### config.mk
export PLATFORM = asap7
export DESIGN_NAME = dmem_arbiter
export DESIGN_NICKNAME = d
export VERILOG_FILES = /design/src/rtl/dmem_arbiter.sv
export SDC_FILE = /design/constraint.sdc
export NUM_CORES = 1
export LEC_CHECK = 0
export BUFFER_PORTS_ARGS = -buffer_cell BUFx2_ASAP7_75t_R
export CAP_MARGIN = 10
export CELL_PAD_IN_SITES_DETAIL_PLACEMENT = 1
export CELL_PAD_IN_SITES_GLOBAL_PLACEMENT = 1
export CORE_MARGIN = 1
export CORE_UTILIZATION = 38
export CORNER = BC
export DETAILED_ROUTE_END_ITERATION = 8
export PLACE_DENSITY = 0.84
export SYNTH_ARGS = -nofsm -noshare
export SYNTH_HDL_FRONTEND = slang
export SYNTH_SLANG_ARGS = --single-unit
### constraint.sdc
# times in ps, capacitances in fF
create_clock -name clk -period 250 [get_ports clk]
set_clock_uncertainty 15 [all_clocks]
set_input_delay 62.5 -clock clk [delete_from_list [all_inputs] [get_ports clk]]
set_output_delay 62.5 -clock clk [all_outputs]
set_load 5 [all_outputs]
### src/rtl/dmem_arbiter.sv
// Two-port round-robin arbiter with lock bursts in front of the single-port dmem.
// Define DMEM_ARB_FIXED_PRIO_EN to make the core port (A) win all idle conflicts.
module dmem_arbiter #(
    parameter int ADDR_W    = 8,
    parameter int DATA_W    = 32,
    parameter int BURST_MAX = 4
) (
    input  logic              clk,
    input  logic              reset,
    input  logic              a_req,
    input  logic              a_we,
    input  logic              a_lock,
    input  logic [ADDR_W-1:0] a_addr,
    input  logic [DATA_W-1:0] a_wdata,
    output logic              a_gnt,
    output logic              a_rvalid,
    output logic [DATA_W-1:0] a_rdata,
    input  logic              b_req,
    input  logic              b_we,
    input  logic              b_lock,
    input  logic [ADDR_W-1:0] b_addr,
    input  logic [DATA_W-1:0] b_wdata,
    output logic              b_gnt,
    output logic              b_rvalid,
    output logic [DATA_W-1:0] b_rdata,
    output logic              mem_en,
    output logic              mem_we,
    output logic [ADDR_W-1:0] mem_addr,
    output logic [DATA_W-1:0] mem_wdata,
    input  logic [DATA_W-1:0] mem_rdata
);

    typedef enum logic [1:0] {
        IDLE,
        LOCK_A,
        LOCK_B
    } state_t;

    localparam logic [3:0] BMAX = 4'(BURST_MAX);

    state_t            state;
    logic [3:0]        burst_cnt;
    logic              prefer_b;
    logic              xfer_a;
    logic              xfer_b;
    logic              xfer;
    logic              sel_we;
    logic              sel_lock;
    logic [ADDR_W-1:0] sel_addr;
    logic [DATA_W-1:0] sel_wdata;
    logic [3:0]        cnt_base;
    logic [3:0]        cnt_next;
    logic              keep;
    logic              q1_b;
    logic              q2_v;
    logic              q2_b;

`ifdef DMEM_ARB_FIXED_PRIO_EN
    assign prefer_b = 1'b0;
`else
    logic rr_b;
    assign prefer_b = rr_b;
`endif

    always_comb begin
        a_gnt = 1'b0;
        b_gnt = 1'b0;
        if (!reset) begin
            if (state == LOCK_A && a_req) begin
                a_gnt = 1'b1;
            end else if (state == LOCK_B && b_req) begin
                b_gnt = 1'b1;
            end else if (a_req && b_req) begin
                a_gnt = !prefer_b;
                b_gnt = prefer_b;
            end else begin
                a_gnt = a_req;
                b_gnt = b_req;
            end
        end
    end

    assign xfer_a    = a_req && a_gnt;
    assign xfer_b    = b_req && b_gnt;
    assign xfer      = xfer_a || xfer_b;
    assign sel_we    = xfer_b ? b_we    : a_we;
    assign sel_lock  = xfer_b ? b_lock  : a_lock;
    assign sel_addr  = xfer_b ? b_addr  : a_addr;
    assign sel_wdata = xfer_b ? b_wdata : a_wdata;

    // A transfer by the non-owner during a released lock starts a fresh count.
    assign cnt_base = ((state == LOCK_A && xfer_a) ||
                       (state == LOCK_B && xfer_b)) ? burst_cnt : 4'd0;
    assign cnt_next = cnt_base + 4'd1;
    assign keep     = sel_lock && (cnt_next < BMAX);

    always_ff @(posedge clk) begin
        if (reset) begin
            state     <= IDLE;
            burst_cnt <= 4'd0;
`ifndef DMEM_ARB_FIXED_PRIO_EN
            rr_b      <= 1'b0;
`endif
            mem_en    <= 1'b0;
            mem_we    <= 1'b0;
            mem_addr  <= '0;
            mem_wdata <= '0;
            q1_b      <= 1'b0;
            q2_v      <= 1'b0;
            q2_b      <= 1'b0;
            a_rvalid  <= 1'b0;
            b_rvalid  <= 1'b0;
            a_rdata   <= '0;
            b_rdata   <= '0;
        end else begin
            if (xfer) begin
                if (keep) begin
                    state     <= xfer_b ? LOCK_B : LOCK_A;
                    burst_cnt <= cnt_next;
                end else begin
                    state     <= IDLE;
                    burst_cnt <= 4'd0;
                end
`ifndef DMEM_ARB_FIXED_PRIO_EN
                rr_b <= xfer_a;
`endif
            end else if (state != IDLE) begin
                state     <= IDLE;
                burst_cnt <= 4'd0;
            end

            mem_en <= xfer;
            mem_we <= xfer && sel_we;
            if (xfer) begin
                mem_addr  <= sel_addr;
                mem_wdata <= sel_wdata;
                q1_b      <= xfer_b;
            end

            // Read pipe: mem stage, SRAM output stage, return.
            q2_v     <= mem_en && !mem_we;
            q2_b     <= q1_b;
            a_rvalid <= q2_v && !q2_b;
            b_rvalid <= q2_v && q2_b;
            if (q2_v && !q2_b) a_rdata <= mem_rdata;
            if (q2_v && q2_b)  b_rdata <= mem_rdata;
        end
    end

endmodule

==> results of run 1 <==
-- area by class of cell --
type | instances | area, um2 | area share
Clock inverter | 5 | 0.408 | 0.00415
Clock buffer | 27 | 4.99 | 0.0507
Timing Repair Buffer | 253 | 19.4 | 0.197
Tap cell | 102 | 2.97 | 0.0302
Inverter | 119 | 5.29 | 0.0538
Multi-Input combinational cell | 292 | 31.5 | 0.320
Sequential cell | 116 | 33.9 | 0.344
-- stage by stage --
step           hold WS [ps]  instance area [um2]  setup WS, ps
2_1_floorplan          18.6                 74.8          17.8
6_report               6.37                 98.4         -11.8
3_5_place_dp           19.8                 92.2          15.0
3_3_place_gp           19.7                 92.2          18.5
4_1_cts                5.44                 98.4         -14.8
5_1_grt                3.25                 98.4         -17.7
-- registers in the layout, indices dropped and copies added, names as in the netlist --
name       cells
q1_b           1
b_rdata       32
mem_addr       8
state          2
mem_we         1
prefer_b       1
a_rdata       32
b_rvalid       1
mem_wdata     32
a_rvalid       1
q2_v           1
q2_b           1
mem_en         1
burst_cnt      2
-- layout by cell type, fill, tap and decap left out, types with 3 or more instances in the layout --
cell,n
BUFx3,16
INVx3,4
NOR2x1,43
BUFx12,3
OA211x2,107
BUFx6f,10
BUFx2,232
OR2x2,3
AO21x1,36
NAND2x1,35
AND3x1,6
DFFHQNx1,114
OA21x2,4
INVx1,116
BUFx10,16
AND2x2,7
AO221x1,41
-- worst max-delay path, delay by kind of cell (launching register included) --
family / cells / cell delay, ps
fa+ha+maj: 1 / 23
flops: 1 / 44
buf+inv: 2 / 21
compound gates: 1 / 20
simple gates: 1 / 15
-- logic make-up after synthesis --
logic type               share of synthesized area
AO/OA/AOI/OAI                                0.301
adder cells (fa/ha/maj)                    0.00351
buffers and inverters                        0.127
flip-flops                                   0.453
AND/OR/NAND/NOR                              0.116
-- synth_stat cells --
cell | instances | area share
OR2x2 | 3 | 0.0035
NAND2x1 | 35 | 0.041
INVx1 | 117 | 0.068
BUFx2 | 46 | 0.045
OA21x2 | 4 | 0.0055
OR3x1 | 2 | 0.0023
OA221x2 | 1 | 0.0031
AND3x1 | 6 | 0.0070
AO221x1 | 41 | 0.080
OA211x2 | 107 | 0.17
AND4x1 | 2 | 0.0027
NOR2x1 | 43 | 0.050
BUFx3 | 2 | 0.0023
AO21x1 | 36 | 0.042
INVx5 | 1 | 0.0014
DFFHQNx1 | 116 | 0.45
AND2x2 | 8 | 0.0094
BUFx6f | 3 | 0.0059
INVx2 | 1 | 0.00078
MAJx2 | 2 | 0.0035
BUFx12f | 1 | 0.0035
AOI21x1 | 1 | 0.0016
AO21x2 | 1 | 0.0014
-- worst max-delay path by stage --
stage | depth (start not counted) | from | slack [ps] | to
floorplan | 5 | b_req | 18 | a_gnt
global placement | 7 | b_req | 18 | mem_wdata[19]
detailed placement | 7 | b_req | 15 | mem_wdata[19]
CTS | 5 | state[0] | -15 | a_gnt
global route | 5 | state[0] | -18 | a_gnt
finish | 5 | state[0] | -12 | a_gnt
-- power by group --
group / switching (W) / total [W] / internal, W
logic: 0.000191 / 0.000367 / 0.000176
registers: 0.0000251 / 0.000784 / 0.000758
clock network: 0.000302 / 0.000858 / 0.000556
-- metal layers --
metal	routed length, um	part of all wire	up-vias
M7	0	0	-
M6	0	0	0
M5	105	0.051	0
M4	277	0.13	123
M3	929	0.45	512
M2	743	0.36	3316
M1	-	-	2413
-- timing repair --
action	CTS	global route
setup buffers	6	0
endpoints found under the setup margin	2	2
pin swaps	2	1
resized for setup	9	0
==> flow_summary.yaml, run 1 <==
timing:
  fin_ws_ps: -11.8
  period_needed_ps: 262
  setup_tns_ps: -18.5
  tightest_slew_ps: 142
  slew_viol_final: 0
  report.final.hold_viol_count: 0
  finalCritPeriodShare: 1.05
  max_freq_ghz: 3.82
  grt_setup_unrepaired: "yes"
  maxSlewHeadroom: 0.556
  final-setup-viol-count: 2
synth:
  yosysSeqAreaShare: 0.453
  synth_seq_cells: 116
  synthCells: 579
  synth_area_um2: 74.8
  yosysWarningCount: 1
  yosysUniqueCellTypes: 23
  synth_nets: 699
  syn_area_per_cell_um2: 0.129
worst_hold_path:
  holdCritPathClass: "in -> reg"
  worstHoldStart: "b_wdata[5]"
  min_to: "mem_wdata[5]"
  min_path_cells: 2
setup_path:
  worstPathArrival_ps: 184
  r2r-start: "state[0]"
  slowest_delay_ps: 44
  crit_type: "reg -> out"
  ff2ff_setup_slack_ps: 27
  slowest_stage: "DFFHQNx2"
  cp_cell_sequence: "INVx2 > MAJx2 > OA21x2 > AND2x4 > BUFx6f"
  worstSetupEndpointType: "primary output"
  critical_path_required_ps: 173
  worstPathMaxFanout: 3
  worstReg2RegEnd: "mem_wdata[1]"
  cp-start-kind: "flip-flop"
  ff2ff_path_depth: 8
layout:
  fin_nets: 919
  fin_util: 0.511
  area_delta_synth_final_pct: 31.6
  drive_above_1_share: 0.512
  fillCellCount: 1332
  diodes: 0
  fin_cells: 914
clock_network:
  cts_tree: "built"
  hold_buffers: 0
  numCtsBuffers: 17
  clk_path_buf_depth: 2
  clkTransAtPathRegs_ps: 11
  cts.sinks: 116
  h-tree-depth: 4
  clk_latency_ps: 60
  cts-root-buf: "BUFx4"
status:
  status: "finished, violations left"
  violations: "negative setup slack"
drt:
  wl_per_cell_um: 2.25
  ant_nets: 0
  num_vias: 6364
  vias_per_cell: 6.96
  drcViolationCount: 0
  wirelength_um: 2050
  drtPass1Iterations: 4
  drt_first_iter_violations: 236
place:
  dp.cells: 876
  dp.final_hpwl_um: 1520
  gp_congestion: 0.557
  io_buffers: 229
grt:
  grt_util_m2: 0.199
  overflow: 0
  grt_util_m4: 0.0569
  use_m3: 0.179
  grt_max_degree: 77
  grt.busiest_layer: "M2"
  grt_pass1_vias: 6240
  grt_pass1_wl_um: 3200
  grt_use_total: 0.0954
power:
  pwr_density_cell_nw_per_um2: 20400
  p_leak_nw: 60.0
  peakVddDrop_mv: 5.21
  power_w: 0.00201
die:
  rows: 51
  io_pins: 230
  core_area_um2: 193
  die_y_um: 16.0
  dieArea_um2: 257
  die_x_um: 16.0
  start_util: 0.388
flow_run:
  drv_cap: 0
Note: power is estimated with default switching activity, not from simulation.
==> run 2, diff against run 1 <==
Settings changed: SKIP_LAST_GASP set to 1.
==> run 2 against run 1 <==
  * The flow still finishes with violations (negative setup slack)
  * Total power hardly changed
  * Sequential power hardly changed
  * Clock power about the same
  * Final cell count is the same
  * First-iteration DRC count up 0.42%
  * Critical path type unchanged
==> flow_summary.yaml, run 2 (synthesis gave the netlist of run 1 again) <==
timing:
  slew_viol_final: 0
  maxSlewHeadroom: 0.588
  report.final.hold_viol_count: 0
  final-setup-viol-count: 2
  finalCritPeriodShare: 1.05
  setup_tns_ps: -18.6
  period_needed_ps: 262
  tightest_slew_ps: 132
  grt_setup_unrepaired: "yes"
  fin_ws_ps: -11.9
  max_freq_ghz: 3.82
worst_hold_path:
  min_to: "mem_wdata[5]"
  holdCritPathClass: "in -> reg"
  worstHoldStart: "b_wdata[5]"
  min_path_cells: 2
grt:
  grt_util_m2: 0.199
  overflow: 0
  grt_pass1_wl_um: 3200
  grt_pass1_vias: 6244
  grt_util_m4: 0.0566
  grt_max_degree: 77
  use_m3: 0.180
  grt_use_total: 0.0953
  grt.busiest_layer: "M2"
setup_path:
  worstPathArrival_ps: 184
  worstSetupEndpointType: "primary output"
  crit_type: "reg -> out"
  cp-start-kind: "flip-flop"
  critical_path_required_ps: 173
  ff2ff_setup_slack_ps: 26
  cp.buffers_inverters: 2
  worstPathMaxFanout: 3
  slowest_stage: "DFFHQNx2"
  slowest_delay_ps: 44
  worstReg2RegEnd: "mem_wdata[1]"
  r2r-start: "state[0]"
  startpoint: "state[0]"
  critPathTopFamily: "flip-flops"
  cp_cell_sequence: "INVx2 > MAJx2 > OA21x2 > AND2x4 > BUFx6f"
  ff2ff_path_depth: 8
die:
  die_y_um: 16.0
  dieArea_um2: 257
  die_x_um: 16.0
  start_util: 0.388
  rows: 51
  io_pins: 230
  core_area_um2: 193
clock_network:
  numCtsBuffers: 17
  cts_tree: "built"
  h-tree-depth: 4
  clk_path_buf_depth: 2
  clk_latency_ps: 60
  cts-root-buf: "BUFx4"
  clkTransAtPathRegs_ps: 11
  cts.sinks: 116
layout:
  area_delta_synth_final_pct: 31.6
  drive_above_1_share: 0.512
  design_area_um2: 98.4
  final_common_cell: "BUFx2"
  final_cell_mix: "232 x BUFx2, 116 x INVx1, 114 x DFFHQNx1"
  top_regs: "a_rdata x32, b_rdata x32, mem_wdata x32"
  fin_nets: 919
  diodes: 0
drt:
  wl_per_cell_um: 2.25
  drcViolationCount: 0
  num_vias: 6337
  ant_nets: 0
  vias_per_cell: 6.93
  drt_first_iter_violations: 237
  drtPass1Iterations: 4
  wirelength_um: 2060
power:
  power_w: 0.00201
  pwr_density_cell_nw_per_um2: 20400
  peakVddDrop_mv: 5.21
  p_leak_nw: 60.0
flow_run:
  drv_cap: 0
place:
  dp.final_hpwl_um: 1520
  gp_congestion: 0.557
  dp_slack_ps: 15.0
  placed_cell_area_um2: 92.2
  io_buffers: 229
status:
  status: "finished, violations left"
  violations: "negative setup slack"
[run 2: cell counts in the layout (fill, tap and decap cells not counted)]
No cell type changed its count.
[run 2: stage by stage]
step / cells / util / hold slack, ps
floorplan: 579 / - / 18.6
global placement: 876 / 0.479 / 19.7
detailed placement: 876 / 0.479 / 19.8
CTS: 914 / 0.511 / 5.44
global route: 914 / 0.511 / 3.25
finish: 914 / 0.511 / 6.40
[run 2: what timing repair did]
action,CTS,global route
endpoints found under the setup margin,2,2
setup buffers,6,0
gates resized for setup,8,1
pin swaps,2,1
hold buffers,0,0
endpoints found under the hold margin,0,0
[run 2: final cells by class]
class	instances	area, um2
clock inverter	5	0.408
sequential	116	33.9
clock buffer	27	4.99
fill	1332	94.2
timing repair buffer	253	19.4
multi-input combinational	292	31.5
tap	102	2.97
inverter	119	5.29
[run 2: worst max path at each step]
stage | slack [ps] | to | cells after the start
6_report | -12 | a_gnt | 5
5_1_grt | -18 | a_gnt | 5
4_1_cts | -15 | a_gnt | 5
3_5_place_dp | 15 | mem_wdata[19] | 7
3_3_place_gp | 18 | mem_wdata[19] | 7
2_1_floorplan | 18 | a_gnt | 5
[run 2: power by group]
part           internal, W  total (W)  leakage (nW)  switching, W
sequential        0.000758   0.000784          19.0     0.0000251
combinational     0.000176   0.000367          36.1      0.000191
clock             0.000556   0.000859          4.95      0.000303
[run 2: routing by layer]
layer / vias up / wire (um) / share of wire
M5: 0 / 103 / 0.050
M1: 2413 / - / -
M3: 464 / 936 / 0.45
M7: - / 0 / 0
M4: 125 / 264 / 0.13
M6: 0 / 0 / 0
M2: 3335 / 755 / 0.37
